[src/rtl/instr_sequencer.sv]
`timescale 1ns/1ps
`default_nettype none
// ============================================================================
//  Module   : instr_sequencer
//  Purpose  : Multi-cycle fetch/decode/execute/write-back control stage that
//             drives a register file, operand muxes and an 8-bit ALU.
//             Owns the PC, branch/jump resolution, halt and retire counting.
//  Revision : 1.0  initial release
// ============================================================================
module instr_sequencer #(
   parameter int          PC_W     = 8,
   parameter logic [2:0]  BR_ALUOP = 3'b101,
   parameter int          CNT_W    = 8
) (
   input  logic             clk,
   input  logic             rst,
   input  logic             run,
   output logic             imem_req,
   input  logic             imem_ack,
   output logic [PC_W-1:0]  imem_addr,
   input  logic [15:0]      imem_data,
   output logic [1:0]       rd0_addr,
   output logic [1:0]       rd1_addr,
   output logic [1:0]       wr_addr,
   output logic             wr_en,
   output logic [8:0]       wr_data,
   output logic             alu_src1,
   output logic             alu_src2,
   output logic [2:0]       alu_op,
   output logic [7:0]       instr_i,
   input  logic [7:0]       alu_f,
   input  logic             alu_ovf,
   input  logic             alu_take_branch,
   output logic             halted,
   output logic             ovf_sticky,
   output logic [CNT_W-1:0] retired
);

   localparam logic [2:0] S_IDLE   = 3'd0;
   localparam logic [2:0] S_FETCH  = 3'd1;
   localparam logic [2:0] S_DECODE = 3'd2;
   localparam logic [2:0] S_EXEC   = 3'd3;
   localparam logic [2:0] S_WB     = 3'd4;
   localparam logic [2:0] S_HALT   = 3'd5;

   logic [2:0]       state_q, state_d;
   logic [PC_W-1:0]  pc_q, pc_d;
   logic [15:0]      ir_q, ir_d;
   logic [8:0]       result_q, result_d;
   logic             br_q, br_d;
   logic             sticky_q, sticky_d;
   logic [CNT_W-1:0] retired_q, retired_d;

   logic             dec_write;
   logic             dec_br;
   logic             dec_jmp;
   logic             dec_halt;
   logic [PC_W-1:0]  br_off;

   // State register: all sequencer flops, synchronous active-low reset
   always_ff @(posedge clk) begin
      if (!rst) begin
         state_q   <= S_IDLE;
         pc_q      <= '0;
         ir_q      <= '0;
         result_q  <= '0;
         br_q      <= 1'b0;
         sticky_q  <= 1'b0;
         retired_q <= '0;
      end else begin
         state_q   <= state_d;
         pc_q      <= pc_d;
         ir_q      <= ir_d;
         result_q  <= result_d;
         br_q      <= br_d;
         sticky_q  <= sticky_d;
         retired_q <= retired_d;
      end
   end

   // Decode: datapath controls are purely a function of the held instruction
   always_comb begin
      alu_op    = 3'b000;
      wr_addr   = ir_q[11:10];
      rd0_addr  = ir_q[9:8];
      rd1_addr  = ir_q[7:6];
      alu_src1  = 1'b1;
      alu_src2  = 1'b1;
      instr_i   = ir_q[7:0];
      dec_write = 1'b0;
      dec_br    = 1'b0;
      dec_jmp   = 1'b0;
      dec_halt  = 1'b0;
      if (!ir_q[15]) begin
         alu_op    = ir_q[14:12];
         dec_write = 1'b1;
      end else begin
         case (ir_q[14:12])
            3'b000: begin                // ADDI: rd0 + imm
               alu_src2  = 1'b0;
               dec_write = 1'b1;
            end
            3'b001: begin                // LI: zero + imm
               alu_src1  = 1'b0;
               alu_src2  = 1'b0;
               dec_write = 1'b1;
            end
            3'b010: begin                // BR: compare two registers in the ALU
               alu_op   = BR_ALUOP;
               rd0_addr = ir_q[11:10];
               rd1_addr = ir_q[9:8];
               dec_br   = 1'b1;
            end
            3'b011:  dec_jmp  = 1'b1;
            3'b111:  dec_halt = 1'b1;
            default: ;                   // NOP
         endcase
      end
   end

   // Next-state: sequencing, result capture, PC update and bookkeeping
   always_comb begin
      state_d   = state_q;
      pc_d      = pc_q;
      ir_d      = ir_q;
      result_d  = result_q;
      br_d      = br_q;
      sticky_d  = sticky_q;
      retired_d = retired_q;
      br_off    = PC_W'($signed(ir_q[7:0]));
      case (state_q)
         S_IDLE: begin
            if (run) state_d = S_FETCH;
         end
         S_FETCH: begin
            if (imem_ack) begin
               ir_d    = imem_data;
               state_d = S_DECODE;
            end
         end
         S_DECODE: state_d = S_EXEC;
         S_EXEC: begin
            result_d = {alu_ovf, alu_f};
            br_d     = alu_take_branch;
            state_d  = dec_halt ? S_HALT : S_WB;
         end
         S_WB: begin
            if (dec_br && br_q)  pc_d = pc_q + br_off;
            else if (dec_jmp)    pc_d = ir_q[PC_W-1:0];
            else                 pc_d = pc_q + PC_W'(1);
            if (retired_q != {CNT_W{1'b1}}) retired_d = retired_q + CNT_W'(1);
            if (dec_write) sticky_d = sticky_q | result_q[8];
            state_d = run ? S_FETCH : S_IDLE;
         end
         S_HALT:  state_d = S_HALT;
         default: state_d = S_IDLE;
      endcase
   end

   // Outputs: handshake, write strobe and status derived from the state
   always_comb begin
      imem_req   = (state_q == S_FETCH);
      imem_addr  = pc_q;
      wr_en      = (state_q == S_WB) && dec_write;
      wr_data    = result_q;
      halted     = (state_q == S_HALT);
      ovf_sticky = sticky_q;
      retired    = retired_q;
   end

endmodule
`default_nettype wire
[config.mk]
export PLATFORM = asap7
export DESIGN_NAME = instr_sequencer
export DESIGN_NICKNAME = d
export VERILOG_FILES = /design/src/rtl/instr_sequencer.sv
export SDC_FILE = /design/constraint.sdc
export NUM_CORES = 1
export LEC_CHECK = 0
export BUFFER_PORTS_ARGS = -buffer_cell BUFx4_ASAP7_75t_R
export CORE_AREA = 1 1 10.5 10.7
export CORNER = TC
export CTS_BUF_LIST = BUFx4_ASAP7_75t_R
export CTS_CLUSTER_DIAMETER = 15
export DETAILED_ROUTE_END_ITERATION = 6
export DIE_AREA = 0 0 11.5 11.7
export GPL_TIMING_DRIVEN = 1
export HOLD_SLACK_MARGIN = 15.0
export PLACE_DENSITY = 0.69
export SETUP_SLACK_MARGIN = 2.0
export SYNTH_ARGS = -nofsm -noshare
export SYNTH_HDL_FRONTEND = slang
export SYNTH_SLANG_ARGS = --single-unit
[constraint.sdc]
# times in ps, capacitances in fF
create_clock -name clk -period 340 [get_ports clk]
set_input_delay 51 -clock clk [delete_from_list [all_inputs] [get_ports clk]]
set_output_delay 51 -clock clk [all_outputs]
set_load 0.5 [all_outputs]
==> results of run 1 <==
-- metrics by stage --
stage	power, mW	setup slack (ps)	instance area, sq um	cells
after floorplan	0.230	27.1	39.5	321
final	0.332	14.6	48.4	454
after detailed placement	0.251	22.2	47.7	446
after CTS	0.333	10.8	48.4	454
after global routing	0.341	6.44	48.4	454
after global placement	0.250	26.9	47.7	446
-- layout make-up --
class	instances	area [sq um]
Multi-Input combinational cell	198	21.5
Inverter	45	1.97
Clock inverter	3	0.262
Tap cell	70	2.04
Sequential cell	46	13.4
Timing Repair Buffer	87	8.73
Clock buffer	5	0.510
Fill cell	522	40.9
-- sequential cells by signal, summed over array words and instances, names as in the netlist --
signal      flops
wr_data         9
retired         8
imem_addr       8
state_q         3
ovf_sticky      1
ir_q           16
br_q            1
-- metal layers --
metal / up-vias / global-route usage / share of wire / wire length (microns)
M1: 1209 / - / - / -
M2: 1627 / 0.168 / 0.39 / 326
M3: 147 / 0.151 / 0.48 / 396
M4: 58 / 0.0267 / 0.075 / 62
M5: 0 / 0.0282 / 0.053 / 44
M6: 0 / 0 / 0 / 0
M7: - / 0 / 0 / 0
-- synth_stat cells --
master	count	area, sq um
AND2x2_ASAP7_75t_R	10	0.875
AND3x1_ASAP7_75t_R	12	1.05
AND4x1_ASAP7_75t_R	1	0.102
AO211x2_ASAP7_75t_R	1	0.233
AO21x1_ASAP7_75t_R	23	2.01
AO221x1_ASAP7_75t_R	3	0.437
AO22x1_ASAP7_75t_R	1	0.131
AO32x1_ASAP7_75t_R	2	0.233
AOI21x1_ASAP7_75t_R	2	0.233
AOI221x1_ASAP7_75t_R	1	0.204
BUFx2_ASAP7_75t_R	25	1.82
BUFx3_ASAP7_75t_R	4	0.350
BUFx4f_ASAP7_75t_R	1	0.117
BUFx6f_ASAP7_75t_R	2	0.292
DFFHQNx1_ASAP7_75t_R	46	13.4
FAx1_ASAP7_75t_R	1	0.204
INVx1_ASAP7_75t_R	45	1.97
MAJx2_ASAP7_75t_R	3	0.394
NAND2x1_ASAP7_75t_R	21	1.84
NOR2x1_ASAP7_75t_R	11	0.962
OA211x2_ASAP7_75t_R	36	4.20
OA21x2_ASAP7_75t_R	22	2.25
OA221x2_ASAP7_75t_R	1	0.233
OA22x2_ASAP7_75t_R	3	0.437
OAI21x1_ASAP7_75t_R	6	0.700
OAI22x1_ASAP7_75t_R	1	0.146
OR2x2_ASAP7_75t_R	5	0.437
OR2x4_ASAP7_75t_R	1	0.117
OR3x1_ASAP7_75t_R	5	0.437
OR4x1_ASAP7_75t_R	7	0.714
OR5x1_ASAP7_75t_R	3	0.350
XNOR2x1_ASAP7_75t_R	1	0.175
XNOR2x2_ASAP7_75t_R	10	1.60
XOR2x2_ASAP7_75t_R	5	0.802
-- cell families after synthesis --
kind of cell    Yosys count  share of synthesized area
fa+ha+maj                 4                     0.0151
flops                    46                      0.340
simple gates             76                      0.174
compound gates          102                      0.290
buf+inv                  77                      0.115
xor+xnor                 16                     0.0654
-- worst max-delay path, delay by kind of cell, from the launching register on --
kind,cells,cell delay (ps)
simple gates,2,77
flops,1,66
buf+inv,2,48
compound gates,1,23
-- final timing paths --
| path | from | endpoint | slack, ps | depth (start not counted) |
|---|---|---|---|---|
| worst min-delay path | imem_data[11] | ir_q[11] | 27 | 2 |
| worst max-delay path | ir_q[14] | rd0_addr[1] | 15 | 5 |
| worst min register to register | retired[7] | retired[6] | 59 | 1 |
| worst max register to register | ir_q[1] | imem_addr[6] | 20 | 8 |
-- what timing repair did --
item | in CTS | in global routing
setup endpoints to repair | 0 | 1
gates resized for setup | 0 | 1
setup buffers | 0 | 0
hold endpoints to repair | 0 | 0
-- report_power, final --
group / leakage [nW] / switching [mW] / internal [mW]
combinational: 41.6 / 0.0251 / 0.0418
clock: 0.904 / 0.0567 / 0.0312
sequential: 10.2 / 0.00748 / 0.169
==> run summary, run 1 <==
In this run, the number of DRC markers left after iteration 0 of detailed routing was 59. The total area inside the core boundary comes to 89.3 sq um. The post-synthesis average cell area works out to 0.123 sq um.

The number of buffer cells added on primary ports came out at 77. The global-route wire length before repair was 1.36 mm; the share of the clock period used by the worst path after layout was 0.957. For the arrival time at the worst endpoint, the log shows 274 ps.

The x dimension of the die is 11.5 microns, and the die outline area is 135 sq um. The H-tree was split into 2 levels. For this design the static power due to leakage is 52.6 nW. The vertical extent of the die is 11.7 microns. The initial standard-cell utilization of the core is 0.442, and the cell area power density is 6840 nW/um^2.

78 I/O pins were placed. Once detailed placement completed, the half-perimeter wirelength came to 630 microns. TritonCTS built the clock tree. The library cell used most frequently in the layout, excluding fill and tap cells, is BUFx4_ASAP7_75t_R.

For this run, design rule violations remaining after detail routing come to 0. The run gives 58 ps as the clock latency on the worst-skew pair. The tools report the kind of end point of the critical path as an output port.

The count of yosys warnings during synthesis is 1, and the fraction of final layout cells sized beyond drive strength 1 is 0.503. The required time of the critical path is 289 ps. The remaining max-slew budget at the tightest pin was 0.487. The tightest hold path in the finished design has a slack of 26.9 ps. Hold repair after CTS inserted 0 buffers.

The clock drives 46 sinks. The synthesized netlist occupies a cell area of 39.5 sq um. The worst setup path is launched from a flop.

Synthesis inferred 46 register bits. The logs give 0 for the total count of max-transition violations in the final report and 2928 for the number of global-route vias before repair. The number of nets in the synthesized netlist was 352.

Setup violations remaining at the end of the flow were counted as 0. The achievable frequency came out at 3.07 GHz. Clock-pin slew was measured on the worst setup and hold paths at 30 ps. The logs give 0 for the remaining global-route overflow and 0.0764 for the global routing usage summed across all routing layers. Using the TritonRoute via totals, the vias-per-cell ratio works out to 6.70. Walking the worst path, the cells encountered are INVx1 > OR4x2 > NAND2x1 > OA21x2 > BUFx4. The detailed router placed 3041 vias in this run. The logs give 0.543 for the post-layout utilization of the core and 0 for the number of max-cap violations.

The logs give 321 for the cell count after synthesis and 47 for the maximum number of pins on one net before global-route repair. The slowest stage of the critical path belongs to the cell DFFHQNx1_ASAP7_75t_R. Number of nets in the finished design: 414. The smallest clock period supported by the final layout is computed as 325 ps. Setup repair after global routing left no endpoint under its margin. The largest stage delay on the critical path was 66 ps; the total iterations of the first detailed-routing run was 4. In this run, distinct cell masters in the synthesized netlist total 34. The flow ran to the end, and the final reports show no timing, DRC or antenna violations.

After detailed routing, the total wire length is 830 microns. The deepest clock path buffer count was 2; the number of antenna cells inserted was 0. IR analysis of the VDD net gives a maximum drop of 0.00184 V. In this run the core area contains 35 standard-cell rows. The number of clock buffers added by TritonCTS is 5. The sequential-to-total area share from yosys stat was 0.340.

The class of the worst hold path was in2reg. The run gives 0 as the final hold violation count. After detailed routing, the average wire length per cell comes to 1.83 microns.

The run gives 4.07 ps as the largest clock skew in the final design. The layout overhead on the synthesized area is 22.8%, and the number of nets with antenna violations after detailed routing is 0. The run gives 0 ps as the post-route setup TNS. Clock tree synthesis selected as its root buffer the cell BUFx4_ASAP7_75t_R. Along the worst path, the maximum fanout reaches 6. Routability-driven placement finished with a final weighted congestion of 0.547. For the pin with the worst max-slew slack, the measured transition is 164 ps.

The library cells used most frequently in the layout, excluding fill and tap cells, are BUFx4_ASAP7_75t_R, DFFHQNx1_ASAP7_75t_R, INVx1_ASAP7_75t_R. The worst setup path is of the reg2out kind.
No activity file was read; power rests on OpenSTA's default activity.
==> run 2: changes to the inputs <==
Settings changed: GPL_TIMING_DRIVEN 1 to 0.
==> run summary, run 2 (synthesized netlist as in run 1, its figures left out) <==
The transition time of the tightest slew-check pin came out at 78.3 ps (-86.0 ps). The clock latency on the worst-skew pair is 60 ps (+2 ps), and the row count is 35 (unchanged). The cell area power density was 6710 nW/um^2 (-1.9%). The vertical extent of the die is 11.7 microns (unchanged), and the global routing usage summed across all routing layers is 0.0762 (-0.000197). The top register by number of flip-flops was ir_q.

The launch point of the worst path is ir_q[14]. The fraction of final layout cells sized beyond drive strength 1 was 0.533 (+0.0307). The post-route setup TNS came out at 0 ps (unchanged).

The logs give 0 (unchanged) for the number of antenna cells inserted and 3107 (+2.2%) for the total vias in the final route. The largest stage delay on the critical path is 66 ps (about the same), and the die outline area is 135 sq um (unchanged). The depth of the worst register-to-register path was 8 (unchanged); the combinational share of power was 0.219 (+0.017). Largest clock skew in the final design: 5.86 ps (+1.79 ps). The tools report the final standard cell count with taps included and fillers excluded as 475 (+4.6%).

The layout overhead on the synthesized area came out at 27.1%. The post-layout utilization of the core came out at 0.562 (+0.0193). The length of routed M4 wiring is 74 microns (+19%). The endpoint identified for the worst register-to-register timing path is imem_addr[6]. The tools report the clock share of power as 0.259 (-0.006).

The run gives 5 (unchanged) as the number of buffers added by the clock tree synthesis step. The switching share of total power was 0.270 (+0.000453). The tools report the number of global-route vias before repair as 2946 (+0.61%). For the HPWL after detailed placement, the log shows 651 microns (+3.4%). The run gives 289 ps (about the same) as the required time of the critical path. TritonCTS built the clock tree.

For the number of design rule violations left after detail routing, the log shows 0 (unchanged). Setup repair after global routing left no endpoint under its margin. The kind of end point of the critical path is an output port. The standard cell with the maximum stage delay on the critical path is DFFHQNx1_ASAP7_75t_R. The kind of start point of the critical path is a flop.

The number of nets with antenna violations after detailed routing is 0 (unchanged), and the initial standard-cell utilization of the core is 0.442 (unchanged). Start-to-end type of the worst setup path: reg2out. The tools report the maximum vdd drop as 0.00227 V (+24%). The final critical-path required period came out at 328 ps (+2.78 ps). The logs give 329 microns (+0.92%) for the M2 wire length and 0.521 (-0.012) for the register share of total power. The achievable frequency is 3.05 GHz (-0.85%). The quantity of hold-fixing buffers added after cts is 0 (unchanged). The cell depth of the worst min-delay path came out at 2 (unchanged).

The total count of max-transition violations in the final report is 0 (unchanged), and the x dimension of the die is 11.5 microns (unchanged). For the remaining global-route overflow, the log shows 0 (unchanged). The peak fanout along the critical path works out to 6 (unchanged).

For the total iterations of the first detailed-routing run, the log shows 2 (-2). For the pre-CTS setup slack, the log shows 8.62 ps (-13.6 ps). For the maximum number of pins on one net before global-route repair, the log shows 16 (-66%). The number of top-level pins is 78 (unchanged), and the cell count after placement is 467 (+4.7%). The tools report the arrival time at the worst endpoint as 277 ps (+3 ps).

Root buffer cell: BUFx4_ASAP7_75t_R. Global-route wire length before repair: 1.36 mm (-0.44%). The run finished with clean final reports. Number of sinks handled by clock tree synthesis: 46 (unchanged). The final wirelength came out at 838 microns (+0.96%). The end of the worst hold path is ir_q[11]. The signal on the critical path passes through INVx1 > OR4x1 > NAND2x1 > OA21x2 > BUFx4.

The final critical-path setup slack is 11.9 ps (-2.78 ps), and the leakage power is 55.2 nW (+4.9%). The library cells used most frequently in the layout, excluding fill and tap cells, are BUFx4_ASAP7_75t_R, INVx1_ASAP7_75t_R, DFFHQNx1_ASAP7_75t_R. The core region area came out at 89.3 sq um (unchanged). The tools report the number of max-cap violations as 0 (unchanged). The tools report the final hold violation count as 0 (unchanged).

The leading cell type in the layout, fill and taps excluded is BUFx4_ASAP7_75t_R. The number of flip-flops in the largest register is 16 (unchanged). The deepest clock path buffer count is 2 (unchanged). The share of the clock period used by the worst path after layout is 0.965 (+0.00819), and the remaining max-slew budget at the tightest pin is 0.755 (+0.269).

The logs give 16 ps (-4 ps) for the reg2reg setup slack and 90.9 uW (+1.8%) for the reported net switching power. The post-route total power is 337 uW (+1.6%), and the via density per instance is 6.54 (-2.3%). The run gives 385 microns (-2.8%) as the routed length on M3.

The path class of the tightest hold or removal check is in2reg. First-iteration detailed-routing DRC count: 47 (-20%). The logs give 0.531 (-3.0%) for the routability congestion estimate and 246 uW (+1.5%) for the internal power.

The number of nets in the finished design was 435 (+5.1%); the final count of negative-setup-slack endpoints was 0 (unchanged). The start point of the worst min-delay path was imem_data[11]. The startpoint of the lowest-slack register-to-register path was ir_q[1]. Clock-pin slew on the worst setup and hold paths: 32 ps (+2 ps).

The deepest level of the CTS H-tree is 2 (unchanged), and the per-cell routed wire length is 1.76 microns (-3.5%). The number of buffer cells added on primary ports is 76 (-1.3%).
run 2: stage by stage:
stage               hold slack, ps  cell area [sq um]
CTS                           26.5               50.1
global placement              59.9               49.3
global route                  24.4               50.2
floorplan                     58.1               39.5
finish                        25.4               50.2
detailed placement            60.3               49.3
run 2: power groups by stage:
stage | clock, mW | sequential (mW) | combinational [mW]
final | 0.0873 | 0.176 | 0.0739
after global routing | 0.0929 | 0.176 | 0.0774
after CTS | 0.0889 | 0.176 | 0.0744
after detailed placement | 0 | 0.183 | 0.0735
after global placement | 0 | 0.182 | 0.0731
after floorplan | 0 | 0.182 | 0.0479
run 2: cell type report:
class	count	area [sq um]
plain buffers	31	2.51
well taps	70	2.04
clock inverters	3	0.248
flip-flops and latches	46	13.4
clock buffers	5	0.510
multi-input cells	198	21.6
repair buffers	77	7.84
fillers	515	39.1
inverters	45	1.97
run 2: layer usage:
layer	GRT usage	vias to the layer above	share of wire
M1	-	1251	-
M2	0.166	1631	0.39
M3	0.149	173	0.46
M4	0.0288	52	0.088
M5	0.0297	0	0.058
M6	0	0	0
M7	0	-	0
run 2: worst max-delay path, delay by kind of cell, from the launching register on:
kind	cells	cell delay, ps
AND/OR/NAND/NOR	2	82
flip-flops	1	66
buffers and inverters	2	47
AO/OA/AOI/OAI	1	23
run 2: worst max-delay path by stage:
stage | slack [ps] | cells after the start | end
global route | 3 | 5 | rd0_addr[1]
CTS | 6 | 8 | imem_addr[6]
detailed placement | 9 | 8 | imem_addr[6]
global placement | 9 | 8 | imem_addr[6]
floorplan | 27 | 8 | imem_addr[6]
finish | 12 | 5 | rd0_addr[1]
run 2: repair_timing:
| item | 4_1_cts | 5_1_grt |
|---|---|---|
| setup endpoints to repair | 1 | 2 |
| resized for setup | 2 | 1 |
| setup buffers | 0 | 1 |
==> run 3: changes to the inputs <==
Settings changed: RECOVER_POWER from default to 25.
==> run summary, run 3 (synthesized netlist as in run 1, its figures left out) <==
The run finished with clean final reports. The worst setup path is captured at an output port. The global-route wire length before repair is 1.36 mm (unchanged), and the depth of the worst register-to-register path is 8 (unchanged). The maximum vdd drop came out at 0.00227 V (about the same).

The deepest level of the CTS H-tree came out at 2 (unchanged). The worst setup path is of the reg2out kind. In this run the critical register-to-register path is captured at imem_addr[6]. The total iterations of the first detailed-routing run was 2 (unchanged); the final count of negative-setup-slack endpoints was 0 (unchanged). The clock-pin slew on the worst setup and hold paths is 32 ps (about the same), and the reg2reg setup slack is 17 ps (about the same).

The register with the most flip-flops in the final layout is ir_q. The core region area is 89.3 sq um (unchanged), and the largest stage delay on the critical path is 66 ps (about the same). The area growth from synthesis to layout is 27.0%. The vertical extent of the die was 11.7 microns (unchanged).

The final wirelength is 837 microns (-0.12%). The largest individual stage delay along the critical path comes from the cell DFFHQNx1_ASAP7_75t_R. The tools report the number of sinks handled by clock tree synthesis as 46 (unchanged).

The logs give 277 ps (about the same) for the arrival time at the worst endpoint and 337 uW (about the same) for the post-route total power. In the layout the commonest cells are BUFx4_ASAP7_75t_R, INVx1_ASAP7_75t_R, DFFHQNx1_ASAP7_75t_R. The x dimension of the die was 11.5 microns (unchanged). The total vias in the final route was 3118 (+0.35%). The run gives 16 (unchanged) as the maximum number of pins on one net before global-route repair. The worst setup path is launched from a flop. Via density per instance: 6.56 (+0.35%). The logs give 435 (unchanged) for the number of nets in the finished design and 5 (unchanged) for the number of buffers added by the clock tree synthesis step.

For the first-iteration detailed-routing DRC count, the log shows 52 (+11%). Final-layout fill cell count: 515 (unchanged). The peak fanout along the critical path came out at 6 (unchanged). The achievable frequency was 3.05 GHz (about the same).

The signal on the critical path passes through INVx1 > OR4x1 > NAND2x1 > OA21x2 > BUFx4. The tools report the clock latency on the worst-skew pair as 60 ps (about the same). The run gives 0 (unchanged) as the remaining global-route overflow. Number of global-route vias before repair: 2946 (unchanged). The leakage power is 55.1 nW (about the same). The most critical setup path has its startpoint at ir_q[14].

The final critical-path required period is 328 ps (+0.119 ps). The post-route setup TNS was 0 ps (unchanged). The cell area power density is 6720 nW/um^2 (about the same), and the final hold violation count is 0 (unchanged).

The most critical setup path has its endpoint at rd0_addr[1]. The deepest clock path buffer count came out at 2 (unchanged). Number of nets with antenna violations after detailed routing: 0 (unchanged). The library cell used most frequently in the layout, excluding fill and tap cells, is BUFx4_ASAP7_75t_R. For the quantity of hold-fixing buffers added after cts, the log shows 0 (unchanged).

The path class of the tightest hold or removal check is in2reg. The global routing usage summed across all routing layers is 0.0762 (unchanged), and the per-cell routed wire length is 1.76 microns (-0.12%). The HPWL after detailed placement was 651 microns (unchanged); the initial standard-cell utilization of the core was 0.442 (unchanged).

For the number of top-level pins, the log shows 78 (unchanged). The transition time of the tightest slew-check pin came out at 78.1 ps (-0.213 ps). The total count of max-transition violations in the final report is 0 (unchanged). The logs give 289 ps (about the same) for the required time of the critical path and 5.73 ps (-0.130 ps) for the largest clock skew in the final design. The share of the clock period used by the worst path after layout is 0.965 (about the same), and the row count is 35 (unchanged). The fraction of final layout cells sized beyond drive strength 1 is 0.531 (-0.00247), and the number of flip-flops in the largest register is 16 (unchanged). The die outline area was 135 sq um (unchanged).

Number of buffer cells added on primary ports: 76 (unchanged). The worst register-to-register path begins at ir_q[1]. The tools report the worst-case hold slack as 25.5 ps (+0.121 ps).

TritonCTS built the clock tree. Setup repair after global routing left no endpoint under its margin. The routability congestion estimate was 0.531 (unchanged); the number of max-cap violations was 0 (unchanged). The run gives 0 (unchanged) as the number of design rule violations left after detail routing. The remaining max-slew budget at the tightest pin was 0.756 (about the same). The number of antenna cells inserted came out at 0 (unchanged). The cell sitting at the root of the clock tree is a BUFx4_ASAP7_75t_R.
==> run 3: cell types whose count changed in the layout (fill, tap and decap cells not counted) <==
cell	previous run	this run
NAND2x2_ASAP7_75t_R	1	0
NAND2x1_ASAP7_75t_R	20	21
==> run 3: worst max-delay path, delay by kind of cell, from the launching register on <==
| family | cells | cell delay [ps] |
|---|---|---|
| AO/OA/AOI/OAI | 1 | 23 |
| buffers and inverters | 2 | 47 |
| flip-flops | 1 | 66 |
| AND/OR/NAND/NOR | 2 | 83 |
==> run 3: final cells by class <==
| class | instances | area (sq um) | area share |
|---|---|---|---|
| Clock buffer | 5 | 0.510 | 0.0102 |
| Multi-Input combinational cell | 198 | 21.6 | 0.430 |
| Clock inverter | 3 | 0.248 | 0.00495 |
| Buffer | 31 | 2.51 | 0.0500 |
| Inverter | 45 | 1.97 | 0.0393 |
| Sequential cell | 46 | 13.4 | 0.268 |
| Tap cell | 70 | 2.04 | 0.0407 |
| Timing Repair Buffer | 77 | 7.84 | 0.157 |
==> run 3: worst min path at each step <==
stage	from	cells past startpoint	endpoint
finish	imem_data[11]	2	ir_q[11]
global placement	retired[7]	1	retired[6]
detailed placement	retired[7]	1	retired[6]
global route	alu_f[5]	2	wr_data[5]
floorplan	retired[7]	1	retired[6]
CTS	alu_f[6]	2	wr_data[6]
==> run 3: metal layers <==
layer	GRT usage	up-vias	routed length [microns]	share of wire
M1	-	1251	-	-
M5	0.0297	0	49	0.059
M6	0	0	0	0
M4	0.0288	52	74	0.088
M3	0.149	173	386	0.46
M2	0.166	1642	327	0.39
M7	0	-	0	0
==> run 3: stage by stage <==
stage	std cells	setup slack, ps	area, sq um	util
floorplan	321	27.1	39.5	-
global placement	467	8.55	49.3	0.552
detailed placement	467	8.62	49.3	0.552
CTS	475	5.62	50.1	0.561
global route	475	2.68	50.1	0.561
finish	475	11.7	50.1	0.561
==> run 3: repair_timing <==
item                       in CTS  in global routing
setup endpoints to repair       1                  2
setup buffers                   0                  1
resized for setup               2                  1
hold endpoints to repair        0                  0
==> run 3: power by group <==
group	leakage [nW]	total, mW	internal (mW)	switching (mW)
clock network	0.878	0.0876	0.0310	0.0566
logic	44.0	0.0737	0.0456	0.0281
registers	10.2	0.175	0.169	0.00615
